The PDK used here is IHP SG13G2 with a modified .lib file: the timing, capacitance and power values were changed, while the .lef, .gds and wire RC files are unchanged. All results below are for the modified .lib, and differ from what the original PDK gives.

### src/rtl/shift_unit_pkg.sv
// rtl/shift_unit_pkg.sv - shared op and state encodings for the sequential shift unit
package shift_unit_pkg;

    typedef enum logic [1:0] {
        SH_SLL = 2'd0,
        SH_SRL = 2'd1,
        SH_SRA = 2'd2,
        SH_ROR = 2'd3
    } sh_op_e;

    typedef enum logic [1:0] {
        ST_IDLE  = 2'd0,
        ST_SHIFT = 2'd1,
        ST_DONE  = 2'd2
    } sh_state_e;

endpackage

### src/rtl/shift_unit_step.sv
// rtl/shift_unit_step.sv - one partial shift of k (0..STEP) positions; rotate only with SHIFT_UNIT_ROTATE_EN
module shift_unit_step #(
    parameter int WIDTH = 32,
    parameter int STEP  = 4,
    parameter int KW    = $clog2(STEP + 1)
) (
    input  logic [WIDTH-1:0] data_i,
    input  logic [KW-1:0]    k_i,
    input  logic [1:0]       op_i,
    input  logic             fill_i,
    output logic [WIDTH-1:0] data_o
);
    import shift_unit_pkg::*;

    localparam logic [WIDTH-1:0] ONES = '1;

`ifdef SHIFT_UNIT_ROTATE_EN
    logic [WIDTH-1:0] rot_w;

    // Rotate-right: shifting a doubled copy pulls the low bits into the top
    assign rot_w = WIDTH'({data_i, data_i} >> k_i);
`endif

    // Select shift flavour; SRA ORs in the latched sign over the vacated MSBs
    always_comb begin
        data_o = data_i;
        case (op_i)
            SH_SLL: data_o = data_i << k_i;
            SH_SRL: data_o = data_i >> k_i;
            SH_SRA: data_o = (data_i >> k_i) | (fill_i ? ~(ONES >> k_i) : '0);
`ifdef SHIFT_UNIT_ROTATE_EN
            SH_ROR: data_o = rot_w;
`else
            SH_ROR: data_o = data_i >> k_i;
`endif
            default: data_o = data_i;
        endcase
    end

endmodule

### src/rtl/shift_unit_seq.sv
// rtl/shift_unit_seq.sv - multi-cycle shift unit, STEP bits per clock, handshaked (macro SHIFT_UNIT_ROTATE_EN)
module shift_unit_seq #(
    parameter int  WIDTH = 32,
    parameter int  STEP  = 4,
    localparam int SHW   = $clog2(WIDTH)
) (
    input  logic             clk,
    input  logic             rst_n,
    input  logic             in_valid,
    output logic             in_ready,
    input  logic [WIDTH-1:0] in_data,
    input  logic [SHW-1:0]   in_shamt,
    input  logic [1:0]       in_op,
    output logic             out_valid,
    input  logic             out_ready,
    output logic [WIDTH-1:0] out_data,
    output logic             busy
);
    import shift_unit_pkg::*;

    localparam int           KW     = $clog2(STEP + 1);
    localparam logic [SHW:0] STEP_W = (SHW + 1)'(STEP);

    sh_state_e        state_q, state_d;
    logic [WIDTH-1:0] data_q, data_d;
    logic [SHW-1:0]   rem_q, rem_d;
    logic [1:0]       op_q, op_d;
    logic             sign_q, sign_d;

    logic [KW-1:0]    step_k;
    logic [SHW-1:0]   step_rem;
    logic [WIDTH-1:0] step_out;

    // Amount for this cycle is min(STEP, remaining); remaining after the step follows
    always_comb begin
        if ({1'b0, rem_q} > STEP_W) begin
            step_k   = KW'(STEP);
            step_rem = rem_q - SHW'(STEP);
        end else begin
            step_k   = KW'(rem_q);
            step_rem = '0;
        end
    end

    shift_unit_step #(
        .WIDTH (WIDTH),
        .STEP  (STEP),
        .KW    (KW)
    ) u_step (
        .data_i (data_q),
        .k_i    (step_k),
        .op_i   (op_q),
        .fill_i (sign_q),
        .data_o (step_out)
    );

    // Next-state and datapath updates: accept in IDLE, shift in SHIFT, hold in DONE
    always_comb begin
        state_d = state_q;
        data_d  = data_q;
        rem_d   = rem_q;
        op_d    = op_q;
        sign_d  = sign_q;
        case (state_q)
            ST_IDLE: begin
                if (in_valid) begin
                    data_d  = in_data;
                    rem_d   = in_shamt;
                    op_d    = in_op;
                    sign_d  = in_data[WIDTH-1];
                    state_d = (in_shamt == '0) ? ST_DONE : ST_SHIFT;
                end
            end
            ST_SHIFT: begin
                data_d = step_out;
                rem_d  = step_rem;
                if (step_rem == '0) begin
                    state_d = ST_DONE;
                end
            end
            ST_DONE: begin
                if (out_ready) begin
                    state_d = ST_IDLE;
                end
            end
            default: state_d = ST_IDLE;
        endcase
    end

    // State and working registers; reset abandons any transaction in flight
    always_ff @(posedge clk or negedge rst_n) begin
        if (!rst_n) begin
            state_q <= ST_IDLE;
            data_q  <= '0;
            rem_q   <= '0;
            op_q    <= 2'd0;
            sign_q  <= 1'b0;
        end else begin
            state_q <= state_d;
            data_q  <= data_d;
            rem_q   <= rem_d;
            op_q    <= op_d;
            sign_q  <= sign_d;
        end
    end

    assign in_ready  = (state_q == ST_IDLE);
    assign out_valid = (state_q == ST_DONE);
    assign busy      = (state_q != ST_IDLE);
    assign out_data  = data_q;

endmodule

### config.mk
export PLATFORM = ihp-sg13g2
export DESIGN_NAME = shift_unit_seq
export DESIGN_NICKNAME = d
export VERILOG_FILES = /design/src/rtl/shift_unit_pkg.sv /design/src/rtl/shift_unit_step.sv /design/src/rtl/shift_unit_seq.sv
export SDC_FILE = /design/constraint.sdc
export NUM_CORES = 1
export LEC_CHECK = 0
export ABC_AREA = 1
export ABC_CLOCK_PERIOD_IN_PS = 1800
export BUFFER_PORTS_ARGS = -buffer_cell sg13g2_buf_2
export CAP_MARGIN = 25
export CORE_ASPECT_RATIO = 0.7
export CORE_MARGIN = 20
export CORE_UTILIZATION = 43
export CTS_CLUSTER_DIAMETER = 100
export DETAILED_ROUTE_END_ITERATION = 8
export LIB_FILES = /design/modified/sg13g2_stdcell_typ_1p20V_25C.lib
export SLEW_MARGIN = 0
export SYNTH_ARGS = -nofsm -noshare
export SYNTH_HDL_FRONTEND = slang
export SYNTH_SLANG_ARGS = --single-unit
### constraint.sdc
create_clock -name clk -period 1.8 [get_ports clk]
set_clock_uncertainty 0.2 [all_clocks]
set_input_delay 0.36 -clock clk [delete_from_list [all_inputs] [get_ports clk]]
set_output_delay 0.36 -clock clk [all_outputs]
set_load 0.05 [all_outputs]
### ihp-sg13g2_excerpts/config.mk
# Some lines of ihp-sg13g2/config.mk
# The design's config.mk overrides what is set with ?=.
export DONT_USE_CELLS += \
sg13g2_lgcp_1 \
sg13g2_sighold \
sg13g2_slgcp_1 \
sg13g2_dfrbp_2
export IO_PLACER_V ?= Metal2
export IO_PLACER_H ?= Metal3
export CORE_MARGIN ?= 17.5
export PLACE_DENSITY ?= 0.65
export MIN_ROUTING_LAYER    ?= Metal2
export MAX_ROUTING_LAYER    ?= Metal5
### ihp-sg13g2_excerpts/tech.lef
# Some lines of ihp-sg13g2/lef/sg13g2_tech.lef
LAYER Metal1
  TYPE ROUTING ;
  DIRECTION HORIZONTAL ;
  PITCH 0.42 ;
  WIDTH 0.16 ;
END Metal1
LAYER Metal2
  TYPE ROUTING ;
  DIRECTION VERTICAL ;
  PITCH 0.48 ;
  WIDTH 0.20 ;
END Metal2
LAYER Metal3
  TYPE ROUTING ;
  DIRECTION HORIZONTAL ;
  PITCH 0.42 ;
  WIDTH 0.20 ;
END Metal3
LAYER Metal4
  TYPE ROUTING ;
  DIRECTION VERTICAL ;
  PITCH 0.48 ;
  WIDTH 0.20 ;
END Metal4
LAYER Metal5
  TYPE ROUTING ;
  DIRECTION HORIZONTAL ;
  PITCH 0.42 ;
  WIDTH 0.20 ;
END Metal5
# Some lines of ihp-sg13g2/lef/sg13g2_stdcell.lef
SITE CoreSite
  CLASS CORE ;
  SIZE 0.48 BY 3.78 ;
END CoreSite
### ihp-sg13g2_excerpts/setRC.tcl
# Some lines of ihp-sg13g2/setRC.tcl
# Resistance in kohm and capacitance in pF, per um of wire. Final timing uses extracted values instead.
set_layer_rc -layer Metal2 -resistance 2.53519E-03 -capacitance 1.69121E-04
set_layer_rc -layer Metal3 -resistance 1.54329E-03 -capacitance 1.82832E-04
set_layer_rc -layer Metal4 -resistance 6.31424E-04 -capacitance 1.66454E-04
set_layer_rc -layer Metal5 -resistance 6.84051E-04 -capacitance 8.57431E-05
set_wire_rc -signal -resistance 2.07259E-03 -capacitance 1.73072E-04
set_wire_rc -clock -resistance 2.48603E-03 -capacitance 1.44812E-04
### ihp-sg13g2_excerpts/modified/cells.lib
/* Modified .lib (not the original IHP SG13G2 values) */
/* An excerpt, not the whole library; the values are the modified ones that the flow read. It holds,
   for a selection of cell families, the type with the most total area after synthesis of run 1. It
   also covers part of the worst setup path after synthesis of run 1. Delay tables are given for
   some arcs of that path, cut to the rows and columns near its slews and loads. The other tables
   are samples, cut to their first index points. Everything else is left out. */
/* /design/modified/sg13g2_stdcell_typ_1p20V_25C.lib (modified) */
library (sg13g2_stdcell_typ_1p20V_25C) {
  delay_model : table_lookup;
  capacitive_load_unit (1,pf);
  leakage_power_unit : "1pW";
  time_unit : "1ns";
  voltage_unit : "1V";
  nom_voltage : 1.2;
  power_lut_template (POWER_7x7ds1) {
    variable_1 : input_transition_time;
    variable_2 : total_output_net_capacitance;
  }
  lu_table_template (TIMING_DELAY_7x7ds1) {
    variable_1 : input_net_transition;
    variable_2 : total_output_net_capacitance;
  }
  power_lut_template (passive_POWER_7x1ds1) {
    variable_1 : input_transition_time;
  }
  cell (sg13g2_a21oi_1) {
    area : 9.072;
    cell_leakage_power : 122.49;
    pin (Y) {
      direction : "output";
      function : "!((A1*A2)+B1)";
      timing () {
        related_pin : "A1";
        timing_sense : negative_unate;
        timing_type : combinational;
        cell_rise (TIMING_DELAY_7x7ds1) {
          index_1 ("0.0186, 0.0966");
          index_2 ("0.001, 0.0234, 0.039");
          values ( \
            "0.0652052, 0.248397, 0.373543", \
            "0.10098, 0.293515, 0.41925" \
          );
        }
      }
    }
    pin (A1) {
      direction : "input";
      capacitance : 0.00250155;
    }
    pin (A2) {
      direction : "input";
      capacitance : 0.00253108;
    }
    pin (B1) {
      direction : "input";
      capacitance : 0.00238898;
    }
  }
  cell (sg13g2_buf_1) {
    area : 7.2576;
    cell_leakage_power : 126.865;
    pin (X) {
      direction : "output";
      function : "A";
    }
    pin (A) {
      direction : "input";
      capacitance : 0.00158437;
    }
  }
  cell (sg13g2_buf_2) {
    area : 9.072;
    pin (X) {
      direction : "output";
      function : "A";
      timing () {
        related_pin : "A";
        timing_sense : positive_unate;
        timing_type : combinational;
        cell_fall (TIMING_DELAY_7x7ds1) {
          index_1 ("0.0186, 0.0966");
          index_2 ("0.001, 0.0468");
          values ( \
            "0.0555534, 0.111537", \
            "0.0885691, 0.145736" \
          );
        }
      }
    }
    pin (A) {
      direction : "input";
      capacitance : 0.00183348;
    }
  }
  cell (sg13g2_dfrbpq_1) {
    area : 48.9888;
    cell_leakage_power : 673.881;
    pin (Q) {
      direction : "output";
      function : "IQ";
      timing () {
        related_pin : "CLK";
        timing_sense : non_unate;
        timing_type : rising_edge;
        cell_fall (TIMING_DELAY_7x7ds1) {
          index_1 ("0.0186, 0.0966");
          index_2 ("0.001, 0.0234");
          values ( \
            "0.231428, 0.313677", \
            "0.287841, 0.370279" \
          );
        }
      }
    }
    pin (CLK) {
      direction : "input";
      capacitance : 0.00227114;
      internal_power () {
        rise_power (passive_POWER_7x1ds1) {
          index_1 ("0.0186, 0.0966, 0.174");
          values ( \
            "0.0125934, 0.012153, 0.0121831" \
          );
        }
      }
    }
    pin (D) {
      direction : "input";
      capacitance : 0.00116409;
    }
    pin (RESET_B) {
      direction : "input";
      capacitance : 0.00417106;
    }
    ff (IQ,IQN) {
      clear : "RESET_B'";
      clocked_on : "CLK";
      next_state : "D";
    }
  }
  cell (sg13g2_inv_1) {
    area : 5.4432;
    cell_leakage_power : 49.7725;
    pin (Y) {
      direction : "output";
      function : "!(A)";
      timing () {
        related_pin : "A";
        timing_sense : negative_unate;
        timing_type : combinational;
        cell_fall (TIMING_DELAY_7x7ds1) {
          index_1 ("0.0966, 0.174, 0.3294, 0.6408, 1.263");
          index_2 ("0.001, 0.0234, 0.039, 0.0648");
          values ( \
            "0.0611137, 0.181489, 0.239442, 0.329036", \
            "0.0776265, 0.233918, 0.302105, 0.400181", \
            "0.0985109, 0.312374, 0.400335, 0.519365", \
            "0.127152, 0.428262, 0.547445, 0.704818", \
            "0.164657, 0.588948, 0.759433, 0.975863" \
          );
        }
      }
      internal_power () {
        related_pin : "A";
        rise_power (POWER_7x7ds1) {
          index_1 ("0.0186, 0.0966");
          index_2 ("0.001, 0.0234");
          values ( \
            "0.00165502, 0.00212826", \
            "0.00165453, 0.00186483" \
          );
        }
      }
    }
    pin (A) {
      direction : "input";
      capacitance : 0.00249468;
    }
  }
  cell (sg13g2_mux2_1) {
    area : 18.144;
    cell_leakage_power : 379.362;
    pin (X) {
      direction : "output";
      function : "(!S*A0)+(S*A1)";
      timing () {
        related_pin : "A0";
        timing_sense : positive_unate;
        timing_type : combinational;
        cell_rise (TIMING_DELAY_7x7ds1) {
          index_1 ("0.0186, 0.0966");
          index_2 ("0.001, 0.0234, 0.039");
          values ( \
            "0.0902045, 0.170837, 0.221519", \
            "0.130753, 0.211765, 0.262558" \
          );
        }
      }
    }
    pin (A0) {
      direction : "input";
      capacitance : 0.00289177;
    }
    pin (A1) {
      direction : "input";
      capacitance : 0.00299999;
    }
    pin (S) {
      direction : "input";
      capacitance : 0.00525232;
    }
  }
  cell (sg13g2_nand2_1) {
    area : 7.2576;
    cell_leakage_power : 99.9321;
    pin (Y) {
      direction : "output";
      function : "!(A*B)";
      timing () {
        related_pin : "A";
        timing_sense : negative_unate;
        timing_type : combinational;
        cell_rise (TIMING_DELAY_7x7ds1) {
          index_1 ("0.0186, 0.0966, 0.174");
          index_2 ("0.001, 0.0234");
          values ( \
            "0.0195375, 0.0746999", \
            "0.0375868, 0.111381", \
            "0.0465942, 0.140445" \
          );
        }
      }
      internal_power () {
        related_pin : "B";
        rise_power (POWER_7x7ds1) {
          index_1 ("0.0186, 0.0966");
          index_2 ("0.001, 0.0234, 0.039");
          values ( \
            "0.00255114, 0.0027441, 0.00271182", \
            "0.00235163, 0.00256606, 0.00257286" \
          );
        }
      }
    }
    pin (A) {
      direction : "input";
      capacitance : 0.00210673;
    }
    pin (B) {
      direction : "input";
      capacitance : 0.00217403;
    }
  }
  cell (sg13g2_nor2_1) {
    area : 7.2576;
    cell_leakage_power : 100.337;
    pin (Y) {
      direction : "output";
      function : "!(A+B)";
      timing () {
        related_pin : "A";
        timing_sense : negative_unate;
        timing_type : combinational;
        cell_rise (TIMING_DELAY_7x7ds1) {
          index_1 ("0.0186, 0.0966");
          index_2 ("0.0234, 0.039, 0.0648");
          values ( \
            "0.193667, 0.29422, 0.460184", \
            "0.228525, 0.329416, 0.496052" \
          );
        }
      }
    }
    pin (A) {
      direction : "input";
      capacitance : 0.00243254;
    }
    pin (B) {
      direction : "input";
      capacitance : 0.00233525;
    }
  }
  cell (sg13g2_o21ai_1) {
    area : 9.072;
    cell_leakage_power : 96.2464;
    pin (Y) {
      direction : "output";
      function : "!((A1+A2)*B1)";
      timing () {
        related_pin : "A2";
        timing_sense : negative_unate;
        timing_type : combinational;
        cell_rise (TIMING_DELAY_7x7ds1) {
          index_1 ("0.0966, 0.174, 0.3294");
          index_2 ("0.001, 0.0234, 0.039");
          values ( \
            "0.0914133, 0.262072, 0.374105", \
            "0.112884, 0.298267, 0.410755", \
            "0.143859, 0.365552, 0.484669" \
          );
        }
      }
    }
    pin (A1) {
      direction : "input";
      capacitance : 0.00330412;
    }
    pin (A2) {
      direction : "input";
      capacitance : 0.00327379;
    }
    pin (B1) {
      direction : "input";
      capacitance : 0.00314544;
    }
  }
  cell (sg13g2_or2_1) {
    area : 9.072;
    cell_leakage_power : 130.98;
    pin (X) {
      direction : "output";
      function : "(A+B)";
      timing () {
        related_pin : "A";
        timing_sense : positive_unate;
        timing_type : combinational;
        cell_rise (TIMING_DELAY_7x7ds1) {
          index_1 ("0.0186, 0.0966, 0.174");
          index_2 ("0.001, 0.0234");
          values ( \
            "0.0462207, 0.10032", \
            "0.0766949, 0.131223", \
            "0.0963475, 0.151588" \
          );
        }
      }
    }
    pin (A) {
      direction : "input";
      capacitance : 0.00175281;
    }
    pin (B) {
      direction : "input";
      capacitance : 0.00163096;
    }
  }
}
(results with the modified .lib)
=== Yosys cells after proc, flatten, opt, wreduce, memory -nomap -nowiden ===
Index checks and enable logic that the tools add are counted.

* Flip-flop bits (word level): 42
* Input bits: 43
* Output and inout port bits: 35
* Logic and storage cells: 43

* $add $sub $neg: 1
* Magnitude comparators: 1
* Equality and inequality tests: 8
* Shift-type cells: 3
* Multiplexer cells: 13
* Bitwise logic cells: 2
* Reductions and logical operators: 10

{| class="wikitable"
|+ Operators by type and width
! kind !! count
|-
| $pmux W32 S3 || 1
|-
| $mux W32 || 2
|-
| $pmux W32 S2 || 1
|-
| $not A32 Y32 || 1
|-
| $or A32 B32 Y32 || 1
|-
| $shl A32 B3 Y32 || 1
|-
| $shr A32 B3 Y32 || 1
|-
| $shr A32 B3 Y32 const A || 1
|-
| $logic_not A5 Y1 || 2
|-
| $mux W5 || 2
|-
| $pmux W5 S2 || 1
|-
| $mux W2 || 4
|-
| $eq A2 B2 Y1 const B || 3
|-
| $pmux W2 S3 || 1
|-
| $gt A5 B3 Y1 const B || 1
|-
| $sub A5 B3 Y5 const B || 1
|-
| $eq A2 B1 Y1 const B || 2
|-
| $logic_not A2 Y1 || 2
|-
| $ne A2 B2 Y1 const B || 2
|-
| $reduce_and A2 Y1 || 2
|-
| $reduce_bool A2 Y1 || 2
|-
| $mux W3 || 1
|-
| $reduce_and A3 Y1 || 1
|-
| $ne A2 B1 Y1 const B || 1
|-
| $reduce_or A2 Y1 || 1
|}

=== Logic depth before layout (Yosys ltp) ===
Gate-level depths: netlist of run 1.

* Word-level depth: 8
* Gate-level depth with buffers: 15

=== Cells and area by module ===
From an unflattened synthesis of run 1, not the netlist that was laid out.

* Cell total of the unflattened synthesis: 796
* Area, all modules: 8342.6 um2

{| class="wikitable"
|+ By module, submodules not included
! module !! times used !! cells an instance !! area an instance (um2)
|-
| shift_unit_seq || 1 || 310 || 4173.1
|-
| shift_unit_step || 1 || 486 || 4169.5
|}

=== Worst setup path after synthesis of run 1 ===
OpenSTA, ideal clock, no wires.

* Path kind: reg-to-reg
* From: register state_q[0]
* To: register rem_q[0]
* Setup time: 195 ps
* Arrival: 1749 ps
* Path slack: -343 ps
* Cell stages (with the launch flop): 7
* Buffers on the path: 1
* Cells stage by stage: dfrbpq_1 -> buf_2 -> nor2_1 -> inv_1 -> nor2_2 -> inv_1 -> o21ai_1

* Word-level cells in the longest chain between the ends: 3
* Elaborated cells between the ends (all ways): 6

{| class="wikitable"
|+ Ends and longest elaborated chain
! item !! RTL line !! RTL
|-
| start, declared || shift_unit_seq.sv:24 || <nowiki>sh_state_e state_q, state_d;</nowiki>
|-
| start signal, assigned || shift_unit_seq.sv:99 || <nowiki>state_q <= state_d;</nowiki>
|-
| $logic_not A2 Y1 * || -- ||
|-
| via in_ready || shift_unit_seq.sv:10 || <nowiki>output logic in_ready,</nowiki>
|-
| $ne A2 B2 Y1 (no source line) or $reduce_bool A2 Y1 (tied branches) || -- ||
|-
| $reduce_and A2 Y1 (no source line) || -- ||
|-
| end signal, assigned || shift_unit_seq.sv:101 || <nowiki>rem_q <= rem_d;</nowiki>
|-
| end, declared || shift_unit_seq.sv:26 || <nowiki>logic [SHW-1:0] rem_q, rem_d;</nowiki>
|}

The timed path passes the listed nets; every way through them passes the cells marked *.
A chain may end at the register's enable or synchronous reset.

=== Final worst setup path of run 1 ===
* From: register rem_q[2]
* To: register data_q[24] (netlist: out_data[24])

* Word-level cells in the longest chain between the ends: 8
* Elaborated cells between the ends (all ways): 10

{| class="wikitable"
|+ Ends and longest elaborated chain
! item !! RTL line !! RTL
|-
| $gt A5 B3 Y1 || shift_unit_seq.sv:36 || <nowiki>if ({1'b0, rem_q} > STEP_W) begin</nowiki>
|-
| $mux W3 * || shift_unit_seq.sv:36 ||
|-
| $shr A32 B3 Y32 || shift_unit_step.sv:30 || <nowiki>SH_SRA: data_o = (data_i >> k_i) | (fill_i ? ~(ONES >> k_i) : '0);</nowiki>
|-
| $not A32 Y32 || shift_unit_step.sv:30 ||
|-
| $mux W32 || shift_unit_step.sv:30 ||
|-
| $or A32 B32 Y32 || shift_unit_step.sv:30 ||
|-
| $pmux W32 S3 * || shift_unit_step.sv:27 || <nowiki>case (op_i)</nowiki>
|-
| $pmux W32 S2 * || shift_unit_seq.sv:64 || <nowiki>case (state_q)</nowiki>
|-
| end signal, assigned || shift_unit_seq.sv:100 || <nowiki>data_q <= data_d;</nowiki>
|-
| end, declared || shift_unit_seq.sv:25 || <nowiki>logic [WIDTH-1:0] data_q, data_d;</nowiki>
|}

Mark *: on every way between the ends. The rest lies on a longest branch, timed or not.

=== Use of the excerpt's cells after synthesis of run 1 ===
{| class="wikitable"
|+ Instances and area
! cell type !! count !! area of all instances (um2)
|-
| nand2_1 || 415 || 3011.9
|-
| dfrbpq_1 || 42 || 2057.5
|-
| inv_1 || 80 || 435.5
|-
| a21oi_1 || 32 || 290.3
|-
| buf_1 || 29 || 210.5
|-
| nor2_1 || 27 || 196.0
|-
| buf_2 || 21 || 190.5
|-
| o21ai_1 || 21 || 190.5
|-
| or2_1 || 16 || 145.2
|-
| mux2_1 || 3 || 54.4
|-
| types not in the excerpt (14) || 148 || 1491.4
|-
| total || 834 || 8273.6
|}

=== Cell delays on the worst setup path before layout of run 1 ===
OpenSTA, ideal clock, no wires.

* Path kind: reg-to-reg
* Launch clock arrival: 0.0000 ns

{| class="wikitable"
|+ Arc by arc
! cell type !! arc !! edge in and out !! input transition (ns) !! fanout !! load capacitance (pF) !! cell delay (ns) !! arrival at the output (ns)
|-
| dfrbpq_1 || CLK -> Q || rise -> fall || 0.0000 || 1 || 0.0018 || 0.2209 || 0.2209
|-
| buf_2 || A -> X || fall -> fall || 0.0252 || 7 || 0.0194 || 0.0809 || 0.3018
|-
| nor2_1 || A -> Y || fall -> rise || 0.0388 || 3 || 0.0547 || 0.4043 || 0.7061
|-
| inv_1 || A -> Y || rise -> fall || 0.5135 || 3 || 0.0565 || 0.5834 || 1.2895
|-
| nor2_2 || B -> Y || fall -> rise || 0.4308 || 5 || 0.0206 || 0.2320 || 1.5215
|-
| inv_1 || A -> Y || rise -> fall || 0.1978 || 3 || 0.0083 || 0.1343 || 1.6558
|-
| o21ai_1 || A2 -> Y || fall -> rise || 0.0972 || 1 || 0.0012 || 0.0928 || 1.7486
|}

* Arrival: 1.7486 ns
* Required time: 1.4054 ns
* Path slack: -0.3432 ns

(results with the modified .lib)
==> results of run 1 <==
==> cells in the mapped netlist, types with 3 or more instances <==
master / instances
dfrbpq_1: 42
nor2_2: 3
mux2_1: 3
nand4_1: 34
nand2b_1: 35
nand3_1: 35
nand2_1: 415
buf_4: 3
or2_1: 16
nand3b_1: 8
buf_2: 21
buf_1: 29
o21ai_1: 21
nor2_1: 27
inv_1: 80
a21oi_1: 32
nor2b_1: 19
==> registers in the layout, indices dropped and copies added, names as in the netlist <==
| name | cells |
|---|---|
| out_data | 32 |
| rem_q | 5 |
| op_q | 2 |
| state_q | 2 |
| sign_q | 1 |
==> cells in the final DEF (no fill, tap or decap), types with 16 or more instances in the layout <==
master and instances:
a21oi_1 32, buf_1 77, buf_2 94, dfrbpq_1 42
inv_1 83, nand2_1 415, nand2b_1 35, nand3_1 35
nand4_1 34, nor2_1 25, nor2b_1 19, o21ai_1 21
or2_1 16
==> what timing repair did <==
| item | 4_1_cts | 5_1_grt |
|---|---|---|
| endpoints found under the setup margin | 0 | 30 |
| resized for setup | 0 | 8 |
| setup buffers | 0 | 2 |
==> worst max-delay path: stages (launching register included) <==
cell	delay [ns]
dfrbpq_1	0.30
nor2_2	0.12
buf_1	0.08
nand3_1	0.06
buf_2	0.11
buf_1	0.12
nand2_1	0.05
nand2_1	0.07
nand2_1	0.05
nand2_1	0.04
nor2_1	0.13
nor2_1	0.08
nor2b_1	0.06
nor2b_1	0.04
==> per-stage QoR <==
stage / util (%) / power [uW] / area, um^2 / TNS (ns) / cells
floorplan: - / 6430 / 8280 / 0 / 834
global placement: 50.6 / 7980 / 9180 / 0 / 948
detailed placement: 50.6 / 8050 / 9180 / 0 / 948
CTS: 51.9 / 9000 / 9430 / 0 / 963
global route: 52.1 / 9710 / 9460 / -0.0729 / 965
finish: 52.1 / 9050 / 9460 / 0 / 965
==> layer usage <==
metal   global-route usage [%]  up-vias  wire length [um]
Metal5                       0        -                10
Metal4                       0        4               740
Metal3                    15.9      168             10700
Metal2                    20.0     2448              9620
Metal1                       -     2853                 -
==> logic make-up (layout without fill, tap and decap cells) <==
family,Yosys count,after routing,synth area share (%)
DFF,42,42,24.9
and+or+nand+nor,597,597,57.0
AOI/OAI and AO/OA,55,55,6.10
buffers and inverters,137,268,11.4
muxes,3,3,0.658
==> path summary, 6_finish.rpt <==
| path | to | slack [ns] |
|---|---|---|
| worst max-delay path | out_data[24] | 0.10 |
| worst min-delay path | rem_q[1] | 0.19 |
| worst max register to register | out_data[24] | 0.10 |
| worst min register to register | out_data[28] | 0.24 |
| max in group asynchronous | out_data[25] | 0.69 |
| min in group asynchronous | out_data[5] | 0.31 |
==> final cells by class <==
class | instances | area, um^2 | share of cell area [%]
clock buffer | 9 | 212 | 2.24
clock inverter | 6 | 32.7 | 0.345
inverter | 82 | 463 | 4.89
multi-input combinational | 655 | 5280 | 55.8
sequential | 42 | 2060 | 21.8
timing repair buffer | 171 | 1410 | 14.9
==> power by group <==
group | internal [uW] | switching, uW
combinational | 2580 | 3020
sequential | 2230 | 302
clock | 684 | 241
total | 5490 | 3560
==> summary.md, run 1 <==
| Metric | Value |
|---|---|
| DR DRC count | `0` |
| Crit Path Class | `flip-flop to flip-flop` |
| Final Worst Setup Slack | `0.104 ns` |
| Clock H-tree levels | `3` |
| Leak | `0.497 uW` |
| TritonCTS sink count | `42` |
| Fmax | `590 MHz` |
| Syn avg cell area | `9.92 um^2` |
| Die H | `156 um` |
| GP Congestion | `0.515` |
| Worst reg-to-reg path cell count | `13` |
| Area contributors post-synth | `nand2_1 36%, dfrbpq_1 25%, inv_1 5.3%` |
| DRT antenna net count | `0` |
| Dominant cell type by area after synthesis | `nand2_1` |
| CP Data Required Time | `1.58 ns` |
| Yosys top cell area share | `36.4%` |
| Crit Path Max Fanout | `8` |
| Pre-CTS WS | `0.0662 ns` |
| Area growth from synthesis to final layout | `14.3%` |
| Max VDD drop | `24.5 mV` |
| Predominant post-synthesis flop cell | `dfrbpq_1` |
| Share of layout cells above drive strength 1 | `11.8%` |
| Slew HR | `86.4%` |
| Via density | `5.67` |
| Rows | `29` |
| Nets | `1004` |
| Port Buffers | `77` |
| Power density over the cells | `957 nW/um^2` |
| Ant. Diodes | `0` |
| Die area | `32100 um^2` |
| CTS Root Cell | `buf_8` |
| Initial antenna violation count | `0` |
| Worst Min Path Start | `in_shamt[1]` |
| Max Buffers Root-to-Sink | `2` |
| DP HPWL | `17500 um` |
| Largest net degree at the start of global routing | `9` |
| Drt first pass iters | `4` |
| Endpoints failing hold | `0` |
| Clock transition at the registers of the reported paths | `0.03 ns` |
| Min Hold Slack | `0.189 ns` |
| Critical path origin | `rem_q[2]` |
| DRT iter0 DRCs | `342` |
| CTS tree | `done` |
| Number of global-route vias before repair | `5433` |
| Final min period | `1.70 ns` |
| Max-fanout violation count | `0` |
| Placeable Area | `18200 um^2` |
| WL final | `21100 um` |
| First-pass GRT wire length | `33500 um` |
| Drt wl/cell | `21.8 um` |
| Inserted Clock Buffers | `9` |
| Slew @ Worst Pin | `0.340 ns` |
| Via count | `5473` |
| Sequential cell area fraction in the yosys report | `24.9%` |
| Die width | `206 um` |
| Syn Nets | `877` |
| Hold Path Depth | `3` |
| Setup Viol. Count Final | `0` |
| Post-Syn Area | `8270 um^2` |
| Worst hold path type | `primary input to flip-flop` |
| Critical Path Source Type | `flip-flop` |
| RR Startpoint | `rem_q[2]` |
| Status | `complete, no violations` |
| #FFs+latches synth | `42` |
| Io pins | `78` |
| Nature of the critical path endpoint | `flip-flop` |
| Synth warnings | `1` |
| CP arrival | `1.47 ns` |
| Yosys cell types | `24` |
| Max-cap violations | `0` |
| Tcrit/Tclk final | `94.2%` |
| Clock Latency Late Sink | `0.15 ns` |
| Congestion Overflow GR | `0` |
| Unrepaired setup endpoints after global routing | `true` |
| Post-Syn Instances | `834` |
| Final Max Slew Viols | `0` |
| Cts hold-fix bufs | `0` |
| Starting Density | `45.6%` |
| Well Taps | `0` |
| Fill cells | `1176` |
| GRT Resource Usage Total | `8.86%` |
Note: power is estimated with default switching activity, not from simulation.
==> run 2: changes to the inputs <==
--- a/config.mk
+++ b/config.mk
@@ -9,7 +9,6 @@
 export ABC_CLOCK_PERIOD_IN_PS = 1800
 export BUFFER_PORTS_ARGS = -buffer_cell sg13g2_buf_2
 export CAP_MARGIN = 25
-export CORE_ASPECT_RATIO = 0.7
 export CORE_MARGIN = 20
 export CORE_UTILIZATION = 43
 export CTS_CLUSTER_DIAMETER = 100
(results with the modified .lib)
==> run 2 against run 1 <==
Net effect:
- cell area increased by 0.19%
- sequential cell count unchanged
- sequential share of layout area about the same
- global-route usage increased by 0.31 points
- via count decreased by 0.13%
- register-to-register slack about the same
- combinational power increased by 0.7%
- worst setup slack improved by 0.012 ns
- critical path type unchanged
- largest power group unchanged
==> summary.md, run 2 (synthesis results as in run 1) <==
| Metric | Value |
|---|---|
| Nature of the critical path endpoint | `flip-flop (unchanged)` |
| DRT antenna net count | `0 (unchanged)` |
| Via density | `5.59 (was 5.67)` |
| GRT Resource Usage Total | `9.17% (was 8.86%)` |
| Pre-CTS WS | `0.0476 ns (was 0.0662 ns)` |
| CP arrival | `1.52 ns (was 1.47 ns)` |
| Max-fanout violation count | `0 (unchanged)` |
| Share of layout cells above drive strength 1 | `11.9% (was 11.8%)` |
| Status | `complete, no violations (unchanged)` |
| CTS Root Cell | `buf_4 (was buf_8)` |
| Clock H-tree levels | `3 (unchanged)` |
| TritonCTS sink count | `42 (unchanged)` |
| Inserted Clock Buffers | `9 (unchanged)` |
| Power density over the cells | `925 nW/um^2 (was 957 nW/um^2)` |
| Slew HR | `90.9% (was 86.4%)` |
| Unrepaired setup endpoints after global routing | `false (was true)` |
| Max-cap violations | `0 (unchanged)` |
| Die width | `179 um (was 206 um)` |
| Max Buffers Root-to-Sink | `2 (unchanged)` |
| Leak | `0.494 uW (was 0.497 uW)` |
| Rows | `35 (was 29)` |
| Ant. Diodes | `0 (unchanged)` |
| WL final | `21400 um (was 21100 um)` |
| Die area | `31900 um^2 (was 32100 um^2)` |
| Most frequent cells in the layout | `414 x nand2_1, 95 x buf_2, 89 x buf_1, 85 x inv_1, 40 x dfrbpq_1 (was 415 x nand2_1, 94 x buf_2, 83 x inv_1, 77 x buf_1, 42 x dfrbpq_1)` |
| Die H | `179 um (was 156 um)` |
| Worst Min Path Start | `in_shamt[1] (unchanged)` |
| Slew @ Worst Pin | `0.229 ns (was 0.340 ns)` |
| Clock transition at the registers of the reported paths | `0.05 ns (was 0.03 ns)` |
| WP depth | `14 (was 13)` |
| GP Congestion | `0.518 (was 0.515)` |
| Placeable Area | `18300 um^2 (was 18200 um^2)` |
| Most common cell after layout, fill and taps aside | `nand2_1 (unchanged)` |
| Drt first pass iters | `4 (unchanged)` |
| Final Worst Setup Slack | `0.116 ns (was 0.104 ns)` |
| Total negative slack | `0 ns (unchanged)` |
| Initial antenna violation count | `0 (unchanged)` |
| CP max stage cell | `dfrbpq_2 (was dfrbpq_1)` |
| Io pins | `78 (unchanged)` |
| Crit Reg-Reg Endpoint | `out_data[4] (was out_data[24])` |
| Starting Density | `45.2% (was 45.6%)` |
| CTS tree | `done (unchanged)` |
| CP Data Required Time | `1.63 ns (was 1.58 ns)` |
| Final core occ | `51.8% (was 52.1%)` |
| Nets | `1017 (was 1004)` |
| Final Max Slew Viols | `0 (unchanged)` |
| Worst setup path endpoint | `out_data[4] (was out_data[24])` |
| Worst path top cell family by delay | `simple AND/OR/NAND/NOR gates (unchanged)` |
| DRT iter0 DRCs | `241 (was 342)` |
| Drt wl/cell | `21.9 um (was 21.8 um)` |
| Crit Path Max Fanout | `7 (was 8)` |
| Buffers and inverters on the worst path | `5 (was 3)` |
| Max VDD drop | `42.8 mV (was 24.5 mV)` |
| Crit Path Class | `flip-flop to flip-flop (unchanged)` |
| Post-route cell area | `9480 um^2 (was 9460 um^2)` |
| Area growth from synthesis to final layout | `14.5% (was 14.3%)` |
| Via count | `5466 (was 5473)` |
| Well Taps | `0 (unchanged)` |
| Final min period | `1.68 ns (was 1.70 ns)` |
| Critical Path Source Type | `flip-flop (unchanged)` |
| First-pass GRT wire length | `33700 um (was 33500 um)` |
| Port Buffers | `77 (unchanged)` |
| Critical path origin | `rem_q[3] (was rem_q[2])` |
| Fmax | `594 MHz (was 590 MHz)` |
| Setup Viol. Count Final | `0 (unchanged)` |
| Number of global-route vias before repair | `5488 (was 5433)` |
| CP Cell Sequence | `nor2_2, buf_1, buf_1, nand4_1, buf_2, nand2_1, nand2_1, nand2_1, inv_1, nand2_1, nand3_1, nand2_1, nand2_1, inv_1 (was nor2_2, buf_1, nand3_1, buf_2, buf_1, nand2_1, nand2_1, nand2_1, nand2_1, nor2_1, nor2_1, nor2b_1, nor2b_1)` |
| Most used cell, CP | `nand2_1 (unchanged)` |
| Placed Cells | `954 (was 948)` |
| Slowest stage delay, CP | `0.31 ns (was 0.30 ns)` |
| Placed cell area | `9220 um^2 (was 9180 um^2)` |
| Clock Latency Late Sink | `0.21 ns (was 0.15 ns)` |
| Worst hold path type | `primary input to flip-flop (unchanged)` |
| DR DRC count | `0 (unchanged)` |
| Worst reg-to-reg path cell count | `14 (was 13)` |
| Congestion Overflow GR | `0 (unchanged)` |
| DP HPWL | `17600 um (was 17500 um)` |
| Largest register FFs | `32 (unchanged)` |
| Endpoints failing hold | `0 (unchanged)` |
| Flop2flop setup slack | `0.12 ns (was 0.10 ns)` |
| Post-route insts no fill | `978 (was 965)` |
| Largest net degree at the start of global routing | `9 (unchanged)` |
| RR Startpoint | `rem_q[3] (was rem_q[2])` |
| Tcrit/Tclk final | `93.6% (was 94.2%)` |
## run 2: through the flow
stage | hold WS, ns | power [uW]
after detailed placement | 0.234 | 8100
after floorplan | 0.215 | 6430
after global routing | 0.147 | 9510
after CTS | 0.142 | 8740
after global placement | 0.236 | 8090
final | 0.152 | 8770
## run 2: cell type report
class,count,area (um^2)
inverters,82,459
clock inverters,6,32.7
multi-input cells,655,5290
fillers,1243,8810
flip-flops and latches,42,2060
repair buffers,184,1510
clock buffers,9,131
## run 2: worst min path at each step
| stage | end | slack, ns | cells past startpoint |
|---|---|---|---|
| 2_1_floorplan | sign_q | 0.22 | 1 |
| 3_3_place_gp | sign_q | 0.24 | 1 |
| 3_5_place_dp | sign_q | 0.23 | 1 |
| 4_1_cts | rem_q[1] | 0.14 | 3 |
| 5_1_grt | rem_q[1] | 0.15 | 3 |
| 6_report | rem_q[1] | 0.15 | 3 |
## run 2: routing by layer
| layer | wire length, um | vias up | track usage, % |
|---|---|---|---|
| Metal5 | 8 | - | 0 |
| Metal4 | 928 | 2 | 0.143 |
| Metal3 | 9920 | 168 | 15.2 |
| Metal2 | 10600 | 2414 | 22.0 |
| Metal1 | - | 2882 | - |
## run 2: worst reg2reg max path, stage by stage, from the launching register on
cell and delay, ns:
dfrbpq_2 0.31, nor2_2 0.11, buf_1 0.13, buf_1 0.13, nand4_1 0.09, buf_2 0.09
nand2_1 0.05, nand2_1 0.07, nand2_1 0.04, inv_1 0.05, nand2_1 0.05, nand3_1 0.08
nand2_1 0.04, nand2_1 0.04, inv_1 0.04
## run 2: what timing repair did
action | CTS | global route
resized for setup | 0 | 11
setup buffers | 3 | 6
pin swaps | 1 | 3
hold buffers | 0 | 0
setup endpoints to repair | 1 | 28
## run 2: where the power goes
| group | total [uW] | internal (uW) | switching, uW |
|---|---|---|---|
| Sequential | 2540 | 2220 | 312 |
| Combinational | 5640 | 2630 | 3010 |
| Clock | 597 | 349 | 247 |
| Total | 8770 | 5200 | 3560 |
